<file path="src/rtl/srgate_sched.sv">
// Timed command scheduler: queues (ts, gate, op, arg) commands and fires each when the timebase reaches ts.
// Latency: push in cycle N, head eligible in N+1, registered effect visible in N+2 when already due.
// Backpressure: cmd_ready_o drops when the queue holds DEPTH entries; pushes while full are dropped.
module srgate_sched #(
    parameter int NGATES = 4,
    parameter int DEPTH  = 8,
    parameter int TS_W   = 32
) (
    input  logic                       clk_i,
    input  logic                       reset_i,
    input  logic                       enable_i,
    input  logic                       cmd_valid_i,
    output logic                       cmd_ready_o,
    input  logic [TS_W-1:0]            cmd_ts_i,
    input  logic [$clog2(NGATES)-1:0]  cmd_gate_i,
    input  logic [1:0]                 cmd_op_i,
    input  logic                       cmd_arg_i,
    output logic [NGATES-1:0]          force_set_o,
    output logic [NGATES-1:0]          force_rst_o,
    output logic [NGATES-1:0]          set_edge_o,
    output logic [NGATES-1:0]          rst_edge_o,
    output logic [TS_W-1:0]            ts_o,
    output logic [$clog2(DEPTH):0]     count_o,
    output logic                       late_o,
    output logic                       busy_o
);

    localparam int GW = $clog2(NGATES);
    localparam int AW = $clog2(DEPTH);
    localparam int CW = AW + 1;

    localparam logic [1:0] OP_FRST = 2'b00;
    localparam logic [1:0] OP_FSET = 2'b01;
    localparam logic [1:0] OP_SEDG = 2'b10;

    // Head-of-queue state: EMPTY has no entry, WAIT holds a not-yet-due head,
    // FIRE holds a head right after a pop (so a run of due commands stays in FIRE).
    typedef enum logic [1:0] {
        ST_EMPTY = 2'd0,
        ST_WAIT  = 2'd1,
        ST_FIRE  = 2'd2
    } state_t;

    typedef struct packed {
        logic [TS_W-1:0] ts;
        logic [GW-1:0]   gate;
        logic [1:0]      op;
        logic            arg;
    } cmd_t;

    cmd_t              mem_q [DEPTH];
    logic [AW-1:0]     wr_ptr_q;
    logic [AW-1:0]     rd_ptr_q;
    logic [CW-1:0]     count_q;
    logic [CW-1:0]     count_d;
    state_t            state_q;
    state_t            state_d;
    logic [TS_W-1:0]   ts_q;
    logic              late_q;
    logic              late_d;
    logic [NGATES-1:0] force_set_q;
    logic [NGATES-1:0] force_set_d;
    logic [NGATES-1:0] force_rst_q;
    logic [NGATES-1:0] force_rst_d;
    logic [NGATES-1:0] set_edge_q;
    logic [NGATES-1:0] set_edge_d;
    logic [NGATES-1:0] rst_edge_q;
    logic [NGATES-1:0] rst_edge_d;

    cmd_t head;
    logic push;
    logic pop;

    assign head        = mem_q[rd_ptr_q];
    assign cmd_ready_o = (count_q != CW'(DEPTH));
    assign push        = cmd_valid_i && cmd_ready_o;

    // Timebase: free-running while enabled, held at zero while disabled.
    always_ff @(posedge clk_i) begin
        if (reset_i) begin
            ts_q <= '0;
        end else if (enable_i) begin
            ts_q <= ts_q + TS_W'(1);
        end else begin
            ts_q <= '0;
        end
    end

    // Queue storage: entries need no reset, validity is tracked by the pointers and count.
    always_ff @(posedge clk_i) begin
        if (push) begin
            mem_q[wr_ptr_q] <= '{ts: cmd_ts_i, gate: cmd_gate_i, op: cmd_op_i, arg: cmd_arg_i};
        end
    end

    // Head FSM next state, pop decision and occupancy update.
    always_comb begin
        pop     = 1'b0;
        state_d = state_q;
        count_d = count_q;
        case (state_q)
            ST_WAIT, ST_FIRE: pop = enable_i && (ts_q >= head.ts);
            default:          pop = 1'b0;
        endcase
        if (push && !pop) begin
            count_d = count_q + CW'(1);
        end else if (!push && pop) begin
            count_d = count_q - CW'(1);
        end
        if (count_d == '0) begin
            state_d = ST_EMPTY;
        end else if (pop) begin
            state_d = ST_FIRE;
        end else begin
            state_d = ST_WAIT;
        end
    end

    // Effect decode for the popped command; strobes default low every cycle.
    always_comb begin
        force_set_d = '0;
        force_rst_d = '0;
        set_edge_d  = set_edge_q;
        rst_edge_d  = rst_edge_q;
        late_d      = late_q;
        if (pop) begin
            if (ts_q > head.ts) begin
                late_d = 1'b1;
            end
            case (head.op)
                OP_FRST: force_rst_d[head.gate] = 1'b1;
                OP_FSET: force_set_d[head.gate] = 1'b1;
                OP_SEDG: set_edge_d[head.gate]  = head.arg;
                default: rst_edge_d[head.gate]  = head.arg;
            endcase
        end
    end

    // Control and output registers; reset discards queued commands and any pending strobe.
    always_ff @(posedge clk_i) begin
        if (reset_i) begin
            wr_ptr_q    <= '0;
            rd_ptr_q    <= '0;
            count_q     <= '0;
            state_q     <= ST_EMPTY;
            late_q      <= 1'b0;
            force_set_q <= '0;
            force_rst_q <= '0;
            set_edge_q  <= '0;
            rst_edge_q  <= '0;
        end else begin
            if (push) begin
                wr_ptr_q <= wr_ptr_q + AW'(1);
            end
            if (pop) begin
                rd_ptr_q <= rd_ptr_q + AW'(1);
            end
            count_q     <= count_d;
            state_q     <= state_d;
            late_q      <= late_d;
            force_set_q <= force_set_d;
            force_rst_q <= force_rst_d;
            set_edge_q  <= set_edge_d;
            rst_edge_q  <= rst_edge_d;
        end
    end

    assign force_set_o = force_set_q;
    assign force_rst_o = force_rst_q;
    assign set_edge_o  = set_edge_q;
    assign rst_edge_o  = rst_edge_q;
    assign ts_o        = ts_q;
    assign count_o     = count_q;
    assign late_o      = late_q;
    assign busy_o      = (count_q != '0);

endmodule
</file>
<file path="config.mk">
export PLATFORM = ihp-sg13g2
export DESIGN_NAME = srgate_sched
export DESIGN_NICKNAME = d
export VERILOG_FILES = /design/src/rtl/srgate_sched.sv
export SDC_FILE = /design/constraint.sdc
export NUM_CORES = 1
export LEC_CHECK = 0
export BUFFER_PORTS_ARGS = -buffer_cell sg13g2_buf_2
export CORE_ASPECT_RATIO = 1.4
export CORE_MARGIN = 24
export CORE_UTILIZATION = 50
export DETAILED_ROUTE_END_ITERATION = 10
export MAX_ROUTING_LAYER = Metal4
export PLACE_DENSITY = 0.77
export SLEW_MARGIN = 20
export SYNTH_ARGS = -nofsm -noshare
export SYNTH_HDL_FRONTEND = slang
export SYNTH_SLANG_ARGS = --single-unit
</file>
<file path="constraint.sdc">
create_clock -name clk_i -period 4.4 [get_ports clk_i]
set_input_delay 0.88 -clock clk_i [delete_from_list [all_inputs] [get_ports clk_i]]
set_output_delay 0.88 -clock clk_i [all_outputs]
set_load 0.005 [all_outputs]
</file>
**Word-level counts from Yosys, hierarchy flattened**

Memories as Yosys holds them, arrays and structs flattened. A register that Yosys moved wholly into a read port is not among the register bits.
Cells that the tools add are included.

- Bits in registers: 61
- Bits in writable memories: 296
- Input bits: 41
- Logic and storage cells: 61
- Memories kept: 1

Memories:

| name | depth | width | rd ports | clocked after memory_dff | wr ports | line | source |
|---|---|---|---|---|---|---|---|
| mem_q | 8 | 37 | 1 | 1 | 1 | 51 | `cmd_t mem_q [DEPTH];` |

- Add/sub/neg operators: 5
- $lt $le $gt $ge: 4
- Eq/ne operators: 5
- Mux-type cells: 12
- Bitwise logic cells: 5
- Reduce and logical (&&, ||, !) cells: 19

Operators by type and width:

| cell | number |
|---|---|
| 32-bit by 1-bit adder with 32-bit output (second input constant) | 1 |
| 32-bit greater-or-equal comparator | 1 |
| 32-bit greater-than comparator | 1 |
| 3-bit OR reduction | 3 |
| 4-bit bitwise mux | 2 |
| 4-bit 2-to-1 mux | 2 |
| 3-bit by 1-bit adder with 3-bit output (second input constant) | 2 |
| 3-bit 2-to-1 mux | 2 |
| 2-bit AND reduction | 3 |
| 2-bit OR reduction | 3 |
| 1-bit logical AND | 5 |
| 1-bit NOT | 5 |
| 4-bit by 1-bit adder with 4-bit output (second input constant) | 1 |
| 2-bit by 1-bit equality test with 1-bit output (second input constant) | 2 |
| 2-bit equality test (second input constant) | 2 |
| 4-bit logical NOT | 1 |
| 1-bit 2-to-1 mux | 4 |
| 4-bit != test (second input constant) | 1 |
| 4-bit nonzero test | 1 |
| 4-bit by 1-bit subtractor with 4-bit output (second input constant) | 1 |
| 2-bit by 3-bit < comparator with 1-bit output (second input constant) | 1 |
| 1-bit demux with 2-bit select | 1 |
| 2-bit by 1-bit greater-or-equal comparator with 1-bit output (second input constant) | 1 |
| 1-bit logical NOT | 2 |
| 2 further kinds | 2 |

**Longest topological paths before layout**

Gate-level depths: netlist of run 1.

- Depth after elaboration: 8
- Mapped depth: 15
- Gate-level depth less buffers: 10

**Worst setup path before layout of run 1**

OpenSTA, ideal clock, no wires.

- Path kind: in2reg
- From: input cmd_valid_i
- To: memory mem_q[0][0] in the netlist's numbering
- Data arrival time: 2.070 ns
- Required time: 4.278 ns
- Setup slack: 2.208 ns
- Stages on the path: 9
- Buffers on the path: 5
- Cells stage by stage: buf_1 > and2_1 > buf_1 > nand2b_1 > buf_1 > nor3_1 > buf_1 > buf_1 > mux2_1

- Word-level cells in the longest chain between the ends: 3

Ends and longest elaborated chain:

| what | line | source |
|---|---|---|
| start: declaration | 12 | `input logic cmd_valid_i,` |
| 1-bit logical AND | 76 | `assign push = cmd_valid_i && cmd_ready_o;` |
| 1-bit 2-to-1 mux | 91 | `if (push) begin` |
| 1-bit 2-to-1 mux (not written as such) | 92 | `mem_q[wr_ptr_q] <= '{ts: cmd_ts_i, gate: cmd_gate_i, op: cmd_op_i, arg: cmd_arg_i};` |
| end: declaration | 51 |  |

No other way between the ends.

==> out/results.ini, run 1 <==
[run_status]
status = complete, no violations

[timing]
skew_ns = 0.006711
drv_fanout = 0
fin_crit_sh = 0.7548
slew_headroom = 0.6673
drv_slew = 0
worst_pin_slew_ns = 0.8342
fin_ws_ns = 1.079
tns_ns = 0
final-setup-viol-count = 0
fin_crit_ns = 3.321
hold_viol = 0
clock.fmax_mhz = 301.1
rsz0062_at_grt = false

[detailed_routing]
drtAntennaViolNets = 0
wire_per_inst_um = 32.01
drtPass1Iterations = 5
routed_via_density = 5.990
route.detailed.drc = 0
vias = 10566
wl_metal3_mm = 23.05
drt_wl_total_mm = 56.46
route.metal4.wl_mm = 1.267
drt-metal2-wl_mm = 32.15
drtIter0Drc = 526

[critical_path]
worst_ep_required_time_ns = 4.56
cpPeakStageDelay_ns = 0.33
crit_fanout = 8
critPathCaptureType = flip-flop
path_cells = buf_1 > buf_1 > buf_1 > mux4_1 > mux2_1 > xnor2_1 > nand2_1 > nor4_1 > nand4_1 > nand4_1 > a21oi_1 > buf_1 > buf_1 > nor3_1 > mux2_1
cp-start-kind = flip-flop
cpMaxStageDelayCell = buf_1
rrSetupSlack_ns = 1.08
crit_path_frequent_cell = buf_1
r2r_cells = 15
reg2reg_to = rst_edge_o[2]$_SDFFE_PP0P_
worstPathArrival_ns = 3.48
path_class = flip-flop to flip-flop

[clock_tree]
htreeDepth = 3
clkTransAtPathRegs_ns = 0.02
cts_sinks = 360
numCtsBuffers = 54
cts_resized = 0
clk_latency_ns = 0.28
cts_buffer_depth = 3
cts.hold.buffers_added = 0
cts_tree = done
root_buffer = buf_16
postCtsSetupBuffers = 0

[floorplan]
tap_cells = 0
die_w_um = 262.4
core-area_mm2 = 0.06312
pin_count = 96
rows = 78
initial_core_util = 0.5097
die_h_um = 348.2
dieArea_mm2 = 0.09135

[placed_design]
dp_hpwl_mm = 42.27
numPortBuffers = 95
gp_congestion = 0.6152
pre_cts_slack_ns = 1.109
placed_cells = 1707

[global_route]
grt-ovfl-total = 0
antenna_found_initial = 0
grt_max_degree = 9
grt_pass1_vias = 11481
grtUsageTotal = 0.1125
grt_pass1_wl_mm = 86.24

[synthesis]
syn_avg_cell_area_um2 = 24.50
syn_area_mm2 = 0.03217
ys_ff_latch = 360
yosysSeqAreaShare = 0.5481
synth_ff_type = dfrbpq_1
ys_types = 40
synth.yosys.warnings = 1
syn-instance-count = 1313

[power_and_ir_drop]
power_per_cell_area_mw_per_mm2 = 236.8
power.leakage_uw = 1.877
vdd_drop_max_mv = 4.673
power_uw = 8794

[hold_path]
hold_end = mem_q[3][0]$_DFFE_PP_
holdPathStages = 1
hold_path.class = flip-flop to flip-flop
hold_start = mem_q[3][0]$_DFFE_PP_

[layout]
fin_nets = 1804
num_antenna_cells = 0
syn_to_final_growth_pct = 15.44
fin_cells = 1764
layout-drive-gt1-share = 0.09580

[flow_run]
max_cap_viol_count = 0

worst max-delay path: cells and delay by family (launching register included):
family                 cells  cell delay [ns]
buffers and inverters      5             1.21
AND/OR/NAND/NOR            5             0.80
multiplexers               3             0.64
AO/OA/AOI/OAI              1             0.25
flip-flops                 1             0.21
XOR/XNOR                   1             0.09
worst max-delay path by stage:
stage	depth (start not counted)	to	from
3_5_place_dp	15	rst_edge_o[2]$_SDFFE_PP0P_	flip-flop
5_1_grt	15	set_edge_o[0]$_SDFFE_PP0P_	flip-flop
2_1_floorplan	9	mem_q[0][0]$_DFFE_PP_	cmd_valid_i
4_1_cts	15	set_edge_o[2]$_SDFFE_PP0P_	flip-flop
6_report	15	rst_edge_o[2]$_SDFFE_PP0P_	flip-flop
3_3_place_gp	15	rst_edge_o[1]$_SDFFE_PP0P_	flip-flop
cells by family after synthesis:
family / synth area share
buffers and inverters: 0.06096
xor gates and xnor gates: 0.02617
AOI/OAI and AO/OA: 0.01697
DFF: 0.5481
other: 0.0002256
muxes: 0.2858
and+or+nand+nor: 0.06175
area by class of cell:
cell class,instances,area [um^2]
clock buffer,57,2586
fill,3068,25980
inverter,38,226.8
multi-input combinational,765,12570
sequential,360,17640
tie,360,2613
timing repair buffer,184,1511
flip-flops by register name, indices dropped and copies added (netlist names), named ones only:
signal and flops:
count_o 4, force_rst_o 4, force_set_o 4, late_o 1, mem_q 296, rd_ptr_q 3, rst_edge_o 4, set_edge_o 4
state_q 2, ts_o 32, wr_ptr_q 3
layout by cell type, fill, tap and decap left out, drive strengths merged:
cell type / synthesis / layout
mux2: 366 / 366
dfrbpq: 360 / 360
tiehi: 1 / 360
buf: 149 / 241
mux4: 67 / 67
nor2: 56 / 56
xnor2: 46 / 46
inv: 38 / 38
nor3: 28 / 28
nand2: 24 / 24
a21oi: 21 / 21
o21ai: 20 / 20
nor2b: 20 / 20
and2: 16 / 16
nand3: 15 / 15
nand2b: 14 / 14
nor4: 14 / 14
xor2: 12 / 12
nand4: 11 / 11
a221oi: 7 / 7
or2: 6 / 6
and3: 5 / 5
and4: 5 / 5
a21o: 4 / 4
or3: 3 / 3
nand3b: 3 / 3
a22oi: 2 / 2
metal layers:
layer   part of all wire  vias up  GRT usage
Metal1                 -     5520          -
Metal2              0.57     4873     0.2136
Metal3              0.41      173     0.1190
Metal4             0.022        0   0.003049
Metal5                 0        -          -
Yosys cell counts, drive strengths merged (6+ instances only):
cell	n	area (um^2)
inv	38	226.8
mux2	366	6643
nor4	14	163.3
and2	16	147.0
a21oi	21	190.5
nor3	28	254.0
xor2	12	174.2
nand4	11	119.8
buf	149	1735
nand3	15	136.1
o21ai	20	181.4
or2	6	54.43
xnor2	46	667.7
nand2b	14	127.0
a221oi	7	101.6
mux4	67	2553
nor2	56	410.1
nand2	24	177.8
nor2b	20	181.4
dfrbpq	360	17640
through the flow:
| step | hold slack [ns] | util | cell area, um^2 |
|---|---|---|---|
| final | 0.3143 | 0.5885 | 37140 |
| after global routing | 0.3216 | 0.5885 | 37140 |
| after global placement | 0.3029 | 0.5475 | 34560 |
| after floorplan | 0.2888 | - | 34780 |
| after detailed placement | 0.3091 | 0.5475 | 34560 |
| after CTS | 0.3178 | 0.5885 | 37140 |
where the power goes:
group,internal (uW),switching [uW]
clock,1880,969
combinational,433,273
sequential,5060,171
total,7380,1410
No activity file was read; power rests on OpenSTA's default activity.
==> run 2, diff against run 1 <==
==> constraint.sdc (replaced) <==
create_clock -name clk_i -period 3.1 [get_ports clk_i]
set_input_delay 0.62 -clock clk_i [delete_from_list [all_inputs] [get_ports clk_i]]
set_output_delay 0.62 -clock clk_i [all_outputs]
set_load 0.005 [all_outputs]
==> out/results.ini, run 2 (synthesized netlist as in run 1, its figures left out) <==
[run_status]
status = complete, no violations

[detailed_routing]
routed_via_density = 5.935  ; -0.92%
route.detailed.drc = 0  ; unchanged
wire_per_inst_um = 32.17  ; +0.51%
wl_metal3_mm = 23.61  ; +2.4%
drtIter0Drc = 540  ; +2.7%
drt_wl_total_mm = 57.17  ; +1.3%
route.metal4.wl_mm = 1.256  ; -0.87%
drt-metal2-wl_mm = 32.31  ; +0.49%
drtPass1Iterations = 4  ; -1
drtAntennaViolNets = 0  ; unchanged
vias = 10546  ; -0.19%

[timing]
fin_crit_sh = 0.9213  ; +0.1664
rsz0062_at_grt = false
skew_ns = 0.006413  ; -0.0002981 ns
slew_headroom = 0.6129  ; -0.05443
clock.fmax_mhz = 350.2  ; +16%
worst_pin_slew_ns = 0.9706  ; +0.1365 ns
final-setup-viol-count = 0  ; unchanged
fin_ws_ns = 0.2441  ; -0.8347 ns
hold_viol = 0  ; unchanged
drv_fanout = 0  ; unchanged
drv_slew = 0  ; unchanged
tns_ns = 0  ; unchanged
fin_crit_ns = 2.856  ; -0.4653 ns

[critical_path]
cp-start-kind = flip-flop
critPathCaptureType = flip-flop
worst_ep_required_time_ns = 3.25  ; -1.31 ns
path_class = flip-flop to flip-flop
crit_fanout = 8  ; unchanged
worstPathArrival_ns = 3.01  ; -0.47 ns

[clock_tree]
root_buffer = buf_16
cts_buffer_depth = 3  ; unchanged
cts_tree = done
clkTransAtPathRegs_ns = 0.02  ; about the same
clk_latency_ns = 0.28  ; about the same
htreeDepth = 3  ; unchanged
cts.hold.buffers_added = 0  ; unchanged
cts_resized = 0  ; unchanged
cts_sinks = 360  ; unchanged
postCtsSetupBuffers = 0  ; unchanged
numCtsBuffers = 54  ; unchanged

[placed_design]
dp_hpwl_mm = 43.12  ; +2.0%
numPortBuffers = 95  ; unchanged
placed_cells = 1720  ; +0.76%
pre_cts_slack_ns = 0.2503  ; -0.8588 ns
gp_congestion = 0.6192  ; +0.65%

[layout]
syn_to_final_growth_pct = 16.13
final_common_cell = mux2_1
num_antenna_cells = 0  ; unchanged
largest_reg_flops = 296  ; unchanged
largest_register = mem_q
layout-drive-gt1-share = 0.1092  ; +0.01337
fin_cells = 1777  ; +0.74%
final_cell_mix = mux2_1, dfrbpq_1, tiehi
fin_nets = 1817  ; +0.72%
final.fill_count = 3019  ; -1.6%

[floorplan]
die_w_um = 262.4  ; unchanged
rows = 78  ; unchanged
pin_count = 96  ; unchanged
initial_core_util = 0.5097  ; unchanged
tap_cells = 0  ; unchanged
core-area_mm2 = 0.06312  ; unchanged
dieArea_mm2 = 0.09135  ; unchanged
die_h_um = 348.2  ; unchanged

[global_route]
grt-ovfl-total = 0  ; unchanged
antenna_found_initial = 0  ; unchanged
grt_pass1_vias = 11291  ; -1.7%
grtUsageTotal = 0.1140  ; +0.001525
grt_max_degree = 9  ; unchanged
grt_pass1_wl_mm = 86.52  ; +0.33%

[power_and_ir_drop]
vdd_drop_max_mv = 5.961  ; +28%
power.leakage_uw = 1.875  ; about the same
power_per_cell_area_mw_per_mm2 = 334.0  ; +41%
power_uw = 12480  ; +42%

[hold_path]
hold_path.class = flip-flop to flip-flop

[flow_run]
max_cap_viol_count = 0  ; unchanged

[run 2: cell count changes in the layout (fill, tap and decap cells not counted)]
cell,before,now
buf_2,97,112
buf_4,0,7
buf_1,87,75
buf_8,0,3
[run 2: critical path, cell delays in order, from the launching register on]
cell      delay [ns]
dfrbpq_1        0.30
buf_8           0.15
buf_1           0.26
buf_1           0.23
mux4_1          0.27
mux2_1          0.15
xnor2_1         0.11
nor4_1          0.23
nand4_1         0.16
nand4_1         0.12
a21oi_1         0.10
buf_4           0.12
buf_1           0.14
nor3_1          0.18
mux2_1          0.21
[run 2: where the power goes]
group / switching [uW] / internal, uW / total, uW
clock network: 1370 / 2670 / 4040
registers: 249 / 7190 / 7440
logic: 385 / 617 / 1000
total: 2000 / 10500 / 12500
[run 2: path summary, 6_finish.rpt]
check | startpoint | to | slack [ns] | depth (start not counted)
setup reg to reg | flip-flop | rst_edge_o[3]$_SDFFE_PP0P_ | 0.24 | 14
hold reg to reg | mem_q[2][0]$_DFFE_PP_ | mem_q[2][0]$_DFFE_PP_ | 0.31 | 1
hold / removal | mem_q[2][0]$_DFFE_PP_ | mem_q[2][0]$_DFFE_PP_ | 0.31 | 1
setup / recovery | flip-flop | rst_edge_o[3]$_SDFFE_PP0P_ | 0.24 | 14
[run 2: final cells by class]
type	count	area, um^2	area share
clock buffer	57	2586	0.06920
inverter	38	226.8	0.006070
multi-input combinational	765	12570	0.3364
sequential	360	17640	0.4720
tie	360	2613	0.06993
timing repair buffer	197	1733	0.04637
[run 2: layer usage]
metal   global-route usage  share of wire  vias up
Metal1                   -              -     5553
Metal5                   -              0        -
Metal2              0.2194           0.57     4845
Metal3              0.1208           0.41      148
Metal4                   0          0.022        0
[run 2: metrics by stage]
step                      hold slack (ns)  utilization  instance area (um^2)
after CTS                          0.3126       0.5920                 37360
final                              0.3144       0.5920                 37360
after global placement             0.3035       0.5510                 34780
after floorplan                    0.2888            -                 34780
after detailed placement           0.3049       0.5510                 34780
after global routing               0.3240       0.5920                 37360
